`src/rtl/csi2_frame_gate_ctrl.sv`:
```
// Capture sequencer between the CSI-2 packet decoder and the RAW10 converter:
// frame-aligned start/stop, frame decimation, line/byte geometry checks.
module csi2_frame_gate_ctrl #(
  parameter int LANES  = 4,
  parameter int DW     = 32,
  parameter int LINE_W = 12,
  parameter int BYTE_W = 16,
  parameter int SKIP_W = 4
) (
  input  logic              clk,
  input  logic              rst,
  input  logic              cfg_start,
  input  logic              cfg_stop,
  input  logic              cfg_single,
  input  logic [SKIP_W-1:0] cfg_skip,
  input  logic [LINE_W-1:0] cfg_exp_lines,
  input  logic [BYTE_W-1:0] cfg_exp_bytes,
  input  logic              err_clr,
  input  logic              fv_i,
  input  logic              lv_i,
  input  logic [DW-1:0]     din,
  output logic              fv_o,
  output logic              lv_o,
  output logic [DW-1:0]     dout,
  output logic              busy_o,
  output logic              frame_done_o,
  output logic [15:0]       frame_cnt_o,
  output logic [LINE_W-1:0] line_cnt_o,
  output logic              err_lines_o,
  output logic              err_bytes_o
);

  typedef enum logic [1:0] {IDLE, ARMED, PASS, DROP} state_t;

  state_t            state_q;
  logic              fv_r_q, lv_r_q;
  logic              single_q, stop_pend_q;
  logic [SKIP_W-1:0] skip_cnt_q;
  logic [LINE_W-1:0] line_ctr_q, line_cnt_q;
  logic [BYTE_W-1:0] byte_ctr_q;
  logic              fv_o_q, lv_o_q, frame_done_q, err_lines_q, err_bytes_q;
  logic [DW-1:0]     dout_q;
  logic [15:0]       frame_cnt_q;

  logic              lv_eff, fv_rise, fv_fall, line_end;
  logic              pass_now, frame_close, bytes_bad, lines_bad;
  logic [LINE_W-1:0] line_base, line_ctr_d;
  logic [BYTE_W-1:0] byte_base, byte_ctr_d;
  logic [BYTE_W:0]   byte_sum;

  // lv outside fv is ignored everywhere, so edges are taken on the gated line valid;
  // this also closes a line when fv drops while lv is still high.
  always_comb begin
    lv_eff      = lv_i & fv_i;
    fv_rise     = fv_i & ~fv_r_q;
    fv_fall     = ~fv_i & fv_r_q;
    line_end    = lv_r_q & ~lv_eff;
    pass_now    = (state_q == PASS) ||
                  ((state_q == ARMED) && fv_rise && (skip_cnt_q == '0) && !cfg_stop);
    frame_close = (state_q == PASS) && fv_fall;

    line_base   = fv_rise ? '0 : line_ctr_q;
    line_ctr_d  = line_base;
    if (line_end && (line_base != '1))
      line_ctr_d = line_base + LINE_W'(1);

    byte_base   = (fv_rise || line_end) ? '0 : byte_ctr_q;
    byte_sum    = {1'b0, byte_base} + (BYTE_W+1)'(LANES);
    byte_ctr_d  = byte_base;
    if (lv_eff)
      byte_ctr_d = byte_sum[BYTE_W] ? '1 : byte_sum[BYTE_W-1:0];

    bytes_bad   = pass_now && line_end && (cfg_exp_bytes != '0) &&
                  (byte_ctr_q != cfg_exp_bytes);
    lines_bad   = frame_close && (cfg_exp_lines != '0) && (line_ctr_d != cfg_exp_lines);
  end

  always_ff @(posedge clk) begin
    if (rst) begin
      state_q      <= IDLE;
      fv_r_q       <= 1'b0;
      lv_r_q       <= 1'b0;
      single_q     <= 1'b0;
      stop_pend_q  <= 1'b0;
      skip_cnt_q   <= '0;
      line_ctr_q   <= '0;
      line_cnt_q   <= '0;
      byte_ctr_q   <= '0;
      fv_o_q       <= 1'b0;
      lv_o_q       <= 1'b0;
      dout_q       <= '0;
      frame_done_q <= 1'b0;
      frame_cnt_q  <= '0;
      err_lines_q  <= 1'b0;
      err_bytes_q  <= 1'b0;
    end else begin
      fv_r_q       <= fv_i;
      lv_r_q       <= lv_eff;
      frame_done_q <= frame_close;
      err_bytes_q  <= bytes_bad | (err_bytes_q & ~err_clr);
      err_lines_q  <= lines_bad | (err_lines_q & ~err_clr);

      if (pass_now) begin
        fv_o_q     <= fv_i;
        lv_o_q     <= lv_eff;
        dout_q     <= din;
        line_ctr_q <= line_ctr_d;
        byte_ctr_q <= byte_ctr_d;
      end else begin
        fv_o_q     <= 1'b0;
        lv_o_q     <= 1'b0;
      end

      if (frame_close) begin
        frame_cnt_q <= frame_cnt_q + 16'd1;
        line_cnt_q  <= line_ctr_d;
      end

      case (state_q)
        IDLE: begin
          stop_pend_q <= 1'b0;
          if (cfg_start && !cfg_stop) begin
            state_q    <= ARMED;
            single_q   <= cfg_single;
            skip_cnt_q <= '0;
          end
        end
        ARMED: begin
          if (cfg_stop) begin
            state_q <= IDLE;
          end else if (fv_rise) begin
            if (skip_cnt_q == '0) begin
              state_q    <= PASS;
              skip_cnt_q <= cfg_skip;
            end else begin
              state_q    <= DROP;
              skip_cnt_q <= skip_cnt_q - SKIP_W'(1);
            end
          end
        end
        PASS: begin
          if (cfg_stop) stop_pend_q <= 1'b1;
          if (fv_fall) begin
            if (stop_pend_q || cfg_stop || single_q) begin
              state_q     <= IDLE;
              stop_pend_q <= 1'b0;
            end else begin
              state_q <= ARMED;
            end
          end
        end
        DROP: begin
          if (cfg_stop) stop_pend_q <= 1'b1;
          if (fv_fall) begin
            if (stop_pend_q || cfg_stop) begin
              state_q     <= IDLE;
              stop_pend_q <= 1'b0;
            end else begin
              state_q <= ARMED;
            end
          end
        end
        default: state_q <= IDLE;
      endcase
    end
  end

  assign fv_o         = fv_o_q;
  assign lv_o         = lv_o_q;
  assign dout         = dout_q;
  assign busy_o       = (state_q != IDLE);
  assign frame_done_o = frame_done_q;
  assign frame_cnt_o  = frame_cnt_q;
  assign line_cnt_o   = line_cnt_q;
  assign err_lines_o  = err_lines_q;
  assign err_bytes_o  = err_bytes_q;

endmodule

```
`config.mk`:
```
export PLATFORM = ihp-sg13g2
export DESIGN_NAME = csi2_frame_gate_ctrl
export DESIGN_NICKNAME = d
export VERILOG_FILES = /design/src/rtl/csi2_frame_gate_ctrl.sv
export SDC_FILE = /design/constraint.sdc
export NUM_CORES = 1
export LEC_CHECK = 0
export ABC_AREA = 0
export BUFFER_PORTS_ARGS = -buffer_cell sg13g2_buf_2
export CORE_ASPECT_RATIO = 1.5
export CORE_MARGIN = 20
export CORE_UTILIZATION = 33
export CTS_BUF_LIST = sg13g2_buf_4 sg13g2_buf_8 sg13g2_buf_16
export DETAILED_ROUTE_END_ITERATION = 7
export GPL_TIMING_DRIVEN = 0
export SYNTH_ARGS = -nofsm -noshare
export SYNTH_HDL_FRONTEND = slang
export SYNTH_SLANG_ARGS = --single-unit
```
`constraint.sdc`:
```
create_clock -name clk -period 1.7 [get_ports clk]
set_input_delay 0.34 -clock clk [delete_from_list [all_inputs] [get_ports clk]]
set_output_delay 0.34 -clock clk [all_outputs]
set_load 0.03 [all_outputs]
```
==> results of run 1 <==
==> cells in the final DEF (no fill, tap or decap), drive strengths merged, types with 4 or more instances in the layout <==
cell and n:
buf 274, nand2b 13, nor2b 11, o21ai 29, inv 36, mux2 4, or2 5, a22oi 11
and3 9, nand2 122, a221oi 11, nand3 25, xnor2 11, dfrbpq 103, a21o 8, nor4 22
xor2 23, nor2 66, a21oi 81, nand3b 4, nor3 30, tiehi 103, nand4 22, and4 6
and2 18
==> what timing repair did <==
action / in CTS / in global routing
endpoints found under the setup margin: 71 / 59
setup buffers: 18 / 16
resized for setup: 36 / 32
pin swaps: 14 / 25
==> layout make-up <==
type / count / share of cell area, %
Multi-Input combinational cell: 535 / 35.86
Buffer: 53 / 3.902
Clock inverter: 9 / 0.3398
Timing Repair Buffer: 204 / 13.48
Clock buffer: 17 / 5.198
Tie cell: 103 / 5.186
Inverter: 27 / 1.020
Sequential cell: 103 / 35.02
==> how the worst max path moves through the flow <==
stage / startpoint / end / slack [ns] / cells after the start
after floorplan: fv_i / frame_cnt_o[11] / 0.15 / 8
after global placement: fv_i / line_ctr_q[5] / -0.26 / 11
after detailed placement: fv_i / line_ctr_q[1] / -0.79 / 14
after CTS: line_ctr_q[2] / err_lines_o / 0.008 / 11
after global routing: line_ctr_q[2] / err_lines_o / -0.03 / 12
final: line_ctr_q[2] / err_lines_o / 0.07 / 10
==> worst reg2reg max path: cells and delay by family (launching register included) <==
kind                   cells  stage delay (ns)
AO/OA/AOI/OAI              1             0.10
buffers and inverters      4             0.38
AND/OR/NAND/NOR            5             0.82
flip-flops                 1             0.20
==> state kept, by name, summed over array words and instances (netlist names) <==
signal        cells
byte_ctr_q       16
line_cnt_o       12
frame_done_o      1
state_q           2
lv_o              1
err_bytes_o       1
dout             32
fv_r_q            1
lv_r_q            1
err_lines_o       1
stop_pend_q       1
line_ctr_q       12
frame_cnt_o      16
skip_cnt_q        4
single_q          1
fv_o              1
==> cell families (layout without fill, tap and decap cells) <==
kind of cell	count (synthesis)	after routing	synth area share, %
compound gates	140	140	12.76
xor+xnor	34	34	4.549
buf+inv	82	310	6.239
flops	103	103	46.51
mux	4	4	0.6690
other cells	1	103	0.06690
simple gates	357	357	29.20
==> synth_stat cells, drive strengths merged <==
master | n | area share [%]
and3 | 9 | 1.1
or3 | 2 | 0.23
mux2 | 4 | 0.67
a21oi | 81 | 6.8
xor2 | 23 | 3.1
buf | 55 | 4.9
o21ai | 29 | 2.4
nor3 | 30 | 2.6
nand3 | 25 | 2.1
nand2b | 13 | 1.1
inv | 27 | 1.4
a22oi | 11 | 1.1
nor2 | 66 | 4.4
a221oi | 11 | 1.5
and4 | 6 | 0.80
tiehi | 1 | 0.067
nor4 | 22 | 2.8
nand2 | 122 | 8.2
nand3b | 4 | 0.47
a21o | 8 | 0.94
xnor2 | 11 | 1.5
or2 | 5 | 0.42
and2 | 18 | 1.5
nand4 | 22 | 2.2
dfrbpq | 103 | 47
or4 | 2 | 0.27
nor2b | 11 | 0.92
==> through the flow <==
| step | util (%) | cell area [um^2] | setup TNS [ns] |
|---|---|---|---|
| global route | 44.47 | 14420 | -0.05896 |
| CTS | 43.64 | 14150 | 0 |
| floorplan | - | 11590 | 0 |
| global placement | 39.53 | 12810 | -12.12 |
| detailed placement | 40.32 | 13070 | -43.75 |
| finish | 44.47 | 14420 | 0 |
==> power groups by stage <==
stage               logic [W]  clock network (W)  registers, W
floorplan            0.000278                  0       0.00346
global placement     0.000523                  0       0.00342
detailed placement   0.000554                  0       0.00342
CTS                  0.000584            0.00224       0.00339
global route         0.000672            0.00232       0.00339
finish               0.000608            0.00219       0.00339
==> metal layers <==
layer / routed length (um) / share of wire (%) / vias up / global-route usage [%]
Metal4: 1615 / 5.7 / 8 / 0.3544
Metal3: 10830 / 38 / 227 / 10.46
Metal5: 33 / 0.12 / - / 0
Metal1: - / - / 3106 / -
Metal2: 16070 / 56 / 2755 / 21.62
==> qor.tcl, run 1 <==
set qor(status) {finished, violations left}
set qor(violations_in_the_final_reports) {fanout limit}
set qor(worst_skew_pair.late_latency_ns) 0.31
set qor(timing.reg2reg.setup_slack_ns) 0.07
set qor(num-nets-final) 1116
set qor(initial_utilization_pct) 33.47
set qor(crit_type) {register to register}
set qor(yosys.cell_types.count) 37
set qor(final.period_utilization_pct) 96.08
set qor(drt_first_iter_violations) 426
set qor(coreArea_mm2) 0.03241
set qor(grt_max_degree) 17
set qor(cts_num_sinks) 103
set qor(holdPathStages) 3
set qor(power.ir.vdd_worst_v) 0.01118
set qor(antenna_found_initial) 0
set qor(max_slew_margin_pct) 85.08
set qor(p_total_w) 0.006187
set qor(top_level_ports) 138
set qor(drt-total-wl_um) 28550
set qor(grt.total_usage_pct) 7.765
set qor(layout.filler_cells) 2037
set qor(clock_tree.root_cell) {sg13g2_buf_8}
set qor(yosysSeqAreaShare_pct) 46.51
set qor(area_used_by_multi_input_combinational_logic_mm2) 0.005169
set qor(rows) 58
set qor(grt_pass1_wl_um) 42400
set qor(avgViaCountPerCell) 5.800
set qor(cp.buffers_inverters) 4
set qor(finalWeightedCongestion) 0.5399
set qor(sequential_cell_area_mm2) 0.005048
set qor(maxCapViolCount) 0
set qor(postSynthRegisterBits) 103
set qor(power.sequential.fraction_pct) 54.8
set qor(slowest_stage) {sg13g2_nor4_2}
set qor(tritoncts_buffer_count) 17
set qor(drive_gt1_share_pct) 21.98
set qor(power.switching_w) 0.001146
set qor(cts_hold_buf) 0
set qor(pre_cts_ws_ns) -0.7914
set qor(required_ns) 1.87
set qor(ys_warn_count) 1
set qor(post-route-drc-count) 0
set qor(power-per-cell-area_mw_per_mm2) 429.2
set qor(synthToLayoutAreaGrowth_pct) 32.88
set qor(final_cell_count_no_fill) 1051
set qor(total_leakage_power_nw) 1187
set qor(cts_max_path_buffers) 2
set qor(synth_area_mm2) 0.01085
set qor(hold_wc_path_type) {input port to register}
set qor(setup.worst_path.end_class) {register}
set qor(final.min_clock_period_ns) 1.633
set qor(drt-pass1-iter-count) 5
set qor(placement.io_buffers) 135
set qor(syn-mean-instance-area_um2) 15.05
set qor(power_switching_share_pct) 18.52
set qor(grt_setup_unrepaired) {true}
set qor(tap_cells) 0
set qor(worstPathCellList) {buf_16, buf_2, nand4_1, buf_2, buf_1, nor4_2, nor4_1, or4_1, nor4_2, a221oi_1}
set qor(comb_power_share_pct) 9.8
set qor(whs_endpoint) {dout[27]}
set qor(crit_fanout) 8
set qor(post-place-cells) 993
set qor(ant_nets) 0
set qor(report.final.setup_viol) 0
set qor(clock_tree_from_tritoncts) {built}
set qor(synthesis.instances) 721
set qor(finalHoldViolCount) 0
set qor(place_hpwl_um) 22800
set qor(insertedDiodeCount) 0
set qor(routedWlPerCell_um) 27.16
set qor(whs_ns) 0.2066
set qor(timing.clock.skew_ns) 0.006849
set qor(nature_of_the_critical_path_startpoint) {register}
set qor(critPathArrivalTime_ns) 1.81
set qor(worst_r2r_path_depth) 10
set qor(vias) 6096
set qor(path_delay_family) {simple AND/OR/NAND/NOR gates}
set qor(drv_fanout) 1
set qor(worstReg2RegEnd) {err_lines_o}
set qor(worstReg2RegStart) {line_ctr_q[2]}
set qor(internal_power_w) 0.005040
set qor(clkPwrFrac_pct) 35.4
set qor(dieHeight_um) 262.1
set qor(clock.fmax_mhz) 612.2
set qor(worst_pin_slew_ns) 0.3741
set qor(fp.dieW_um) 188.0
set qor(h-tree-depth) 4
set qor(grt_pass1_vias) 5910
set qor(timing_max_transition_violations_final) 0
set qor(clkSlewWorstSetupHoldPaths_ns) 0.03
set qor(fp.dieArea_mm2) 0.04928
set qor(timing.hold.worst.start) {din[27]}
set qor(timing.final.ws_setup_ns) 0.06662
set qor(max_stage_delay_ns) 0.24
set qor(grt.overflow.total) 0
(Power assumes the default switching activity.)
==> run 2, diff against run 1 <==
--- a/config.mk
+++ b/config.mk
@@ -6,13 +6,12 @@
 export NUM_CORES = 1
 export LEC_CHECK = 0
 export ABC_AREA = 0
-export BUFFER_PORTS_ARGS = -buffer_cell sg13g2_buf_2
 export CORE_ASPECT_RATIO = 1.5
 export CORE_MARGIN = 20
 export CORE_UTILIZATION = 33
 export CTS_BUF_LIST = sg13g2_buf_4 sg13g2_buf_8 sg13g2_buf_16
 export DETAILED_ROUTE_END_ITERATION = 7
-export GPL_TIMING_DRIVEN = 0
+export DONT_BUFFER_PORTS = 1
 export SYNTH_ARGS = -nofsm -noshare
 export SYNTH_HDL_FRONTEND = slang
 export SYNTH_SLANG_ARGS = --single-unit
==> constraint.sdc (replaced) <==
create_clock -name clk -period 1.7 [get_ports clk]
set_input_delay 0.34 -clock clk [delete_from_list [all_inputs] [get_ports clk]]
set_output_delay 0.34 -clock clk [all_outputs]
set_load 0.05 [all_outputs]
==> qor.tcl, run 2 (same netlist as run 1, synthesis figures left out) <==
set qor(wl_metal3_um) 9374 ;# was 10830 um
set qor(drt-pass1-iter-count) 4 ;# was 5
set qor(fp.dieW_um) 188.0 ;# unchanged
set qor(worstReg2RegStart) {fv_r_q} ;# was line_ctr_q[2]
set qor(cts_max_path_buffers) 2 ;# unchanged
set qor(placement.io_buffers) 0 ;# was 135
set qor(grt_pass1_wl_um) 37910 ;# was 42400 um
set qor(wl_metal2_um) 14730 ;# was 16070 um
set qor(clock.fmax_mhz) 639.6 ;# was 612.2 MHz
set qor(insertedDiodeCount) 0 ;# unchanged
set qor(grt.total_usage_pct) 6.947 ;# was 7.765%
set qor(top_level_ports) 138 ;# unchanged
set qor(detailed_place.area_mm2) 0.01166 ;# was 0.01307 mm^2
set qor(routedWlPerCell_um) 28.70 ;# was 27.16 um
set qor(final_design_area_no_fill_mm2) 0.01247 ;# was 0.01442 mm^2
set qor(timing.hold.worst.start) {rst} ;# was din[27]
set qor(status) {finished, violations left} ;# unchanged
set qor(drt-total-wl_um) 24990 ;# was 28550 um
set qor(antenna_found_initial) 0 ;# unchanged
set qor(timing.clock.skew_ns) 0.006554 ;# was 0.006849 ns
set qor(max_slew_margin_pct) 88.16 ;# was 85.08%
set qor(setup.worst_path.start) {fv_r_q} ;# was line_ctr_q[2]
set qor(clock_tree.root_cell) {sg13g2_buf_8} ;# unchanged
set qor(final_common_cell) {sg13g2_nand2_1} ;# was sg13g2_buf_2
set qor(place_hpwl_um) 20050 ;# was 22800 um
set qor(largest_reg_flops) 32 ;# unchanged
set qor(worst_skew_pair.late_latency_ns) 0.31 ;# about the same
set qor(maxCapViolCount) 0 ;# unchanged
set qor(report.final.setup_viol) 0 ;# unchanged
set qor(vias) 5301 ;# was 6096
set qor(total_leakage_power_nw) 1281 ;# was 1187 nW
set qor(cts_hold_buf) 0 ;# unchanged
set qor(rows) 58 ;# unchanged
set qor(pre_cts_ws_ns) 0.07158 ;# was -0.7914 ns
set qor(clock_tree_from_tritoncts) {built} ;# unchanged
set qor(final.min_clock_period_ns) 1.564 ;# was 1.633 ns
set qor(tap_cells) 0 ;# unchanged
set qor(internal_power_w) 0.004911 ;# was 0.005040 W
set qor(post-place-cells) 845 ;# was 993
set qor(crit_fanout) 8 ;# unchanged
set qor(setup.worst_path.end_class) {register} ;# unchanged
set qor(post-route-drc-count) 0 ;# unchanged
set qor(required_ns) 1.88 ;# was 1.87 ns
set qor(grt.overflow.total) 0 ;# unchanged
set qor(num-nets-final) 936 ;# was 1116
set qor(power.sequential.fraction_pct) 58.4 ;# was 54.8%
set qor(power.ir.vdd_worst_v) 0.009017 ;# was 0.01118 V
set qor(synthToLayoutAreaGrowth_pct) 14.92 ;# was 32.88%
set qor(finalHoldViolCount) 0 ;# unchanged
set qor(power.switching_w) 0.001056 ;# was 0.001146 W
set qor(violations_in_the_final_reports) {fanout limit} ;# unchanged
set qor(critPathArrivalTime_ns) 1.74 ;# was 1.81 ns
set qor(timing_max_transition_violations_final) 0 ;# unchanged
set qor(most-common-layout-cells) {121 x sg13g2_nand2_1, 103 x sg13g2_dfrbpq_1, 103 x sg13g2_tiehi, 80 x sg13g2_a21oi_1, 68 x sg13g2_buf_1} ;# was 163 x sg13g2_buf_2, 120 x sg13g2_nand2_1, 103 x sg13g2_tiehi, 102 x sg13g2_dfrbpq_1, 79 x sg13g2_a21oi_1
set qor(drt_first_iter_violations) 302 ;# was 426
set qor(grt_max_degree) 101 ;# was 17
set qor(drv_fanout) 1 ;# unchanged
set qor(number_of_gates_resized_after_cts) 0 ;# was 36
set qor(crit_type) {register to register} ;# unchanged
set qor(final_cell_count_no_fill) 871 ;# was 1051
set qor(nature_of_the_critical_path_startpoint) {register} ;# unchanged
set qor(drive_gt1_share_pct) 4.592 ;# was 21.98%
set qor(cts_setup_buffers) 0 ;# was 18
set qor(hold_wc_path_type) {input port to register} ;# unchanged
set qor(tritoncts_buffer_count) 17 ;# unchanged
set qor(worst_pin_slew_ns) 0.2968 ;# was 0.3741 ns
set qor(routed-wl-metal4_um) 887 ;# was 1615 um
set qor(h-tree-depth) 4 ;# unchanged
set qor(dieHeight_um) 262.1 ;# unchanged
set qor(cts_num_sinks) 103 ;# unchanged
set qor(fp.dieArea_mm2) 0.04928 ;# unchanged
set qor(final.period_utilization_pct) 91.98 ;# was 96.08%
set qor(coreArea_mm2) 0.03241 ;# unchanged
set qor(comb_power_share_pct) 5.4 ;# was 9.8%
set qor(initial_utilization_pct) 33.47 ;# unchanged
set qor(clkSlewWorstSetupHoldPaths_ns) 0.03 ;# about the same
set qor(ant_nets) 0 ;# unchanged
set qor(grt_setup_unrepaired) {true} ;# unchanged
set qor(power_switching_share_pct) 17.70 ;# was 18.52%
set qor(finalWeightedCongestion) 0.5409 ;# was 0.5399
set qor(final_util_pct) 38.46 ;# was 44.47%
set qor(grt_pass1_vias) 5168 ;# was 5910
set qor(power-per-cell-area_mw_per_mm2) 478.7 ;# was 429.2 mW/mm^2
set qor(routed.top_layer) {Metal4} ;# was Metal5
set qor(clkPwrFrac_pct) 36.1 ;# was 35.4%
set qor(timing.final.ws_setup_ns) 0.1364 ;# was 0.06662 ns
set qor(layout.filler_cells) 2096 ;# was 2037
set qor(avgViaCountPerCell) 6.086 ;# was 5.800
[run 2: power groups by stage]
stage,logic (W),clock network [W],registers [W]
5_1_grt,0.000369,0.00231,0.00349
6_report,0.000323,0.00216,0.00349
4_1_cts,0.000320,0.00222,0.00349
3_5_place_dp,0.000319,0,0.00352
3_3_place_gp,0.000315,0,0.00352
2_1_floorplan,0.000283,0,0.00350
[run 2: path summary, 6_finish.rpt]
| path | slack [ns] | cells after the start | endpoint |
|---|---|---|---|
| setup reg to reg | 0.14 | 8 | err_lines_o |
| hold reg to reg | 0.30 | 2 | byte_ctr_q[1] |
| hold / removal | 0.1 | 1 | dout[14] |
| setup / recovery | 0.14 | 8 | err_lines_o |
[run 2: final cells by class]
cell class | instances | area [um^2] | share of cell area [%]
Sequential cell | 103 | 5046 | 40.47
Clock buffer | 17 | 749.3 | 6.011
Timing Repair Buffer | 77 | 600.6 | 4.817
Inverter | 27 | 147.0 | 1.179
Multi-Input combinational cell | 535 | 5127 | 41.13
Tie cell | 103 | 747.5 | 5.996
Clock inverter | 9 | 48.99 | 0.3930
[run 2: critical path, cell delays in order (launching register included)]
cell and delay (ns):
sg13g2_dfrbpq_1 0.26, sg13g2_nor2b_1 0.11, sg13g2_buf_2 0.14, sg13g2_nor4_2 0.24, sg13g2_nor4_1 0.10, sg13g2_nor3_1 0.20
sg13g2_xnor2_1 0.13, sg13g2_and4_1 0.17, sg13g2_a221oi_1 0.07
[run 2: per-layer routing]
layer	vias up	track usage [%]
Metal3	139	9.028
Metal4	0	0
Metal1	2753	-
Metal5	-	0
Metal2	2409	20.09
[run 2: metrics by stage]
step | TNS [ns] | total power [W] | hold WS (ns)
2_1_floorplan | 0 | 0.003778 | 0.2834
3_3_place_gp | 0 | 0.003836 | 0.2972
3_5_place_dp | 0 | 0.003840 | 0.2988
4_1_cts | 0 | 0.006027 | 0.1077
5_1_grt | -0.02880 | 0.006174 | 0.1040
6_report | 0 | 0.005968 | 0.09579
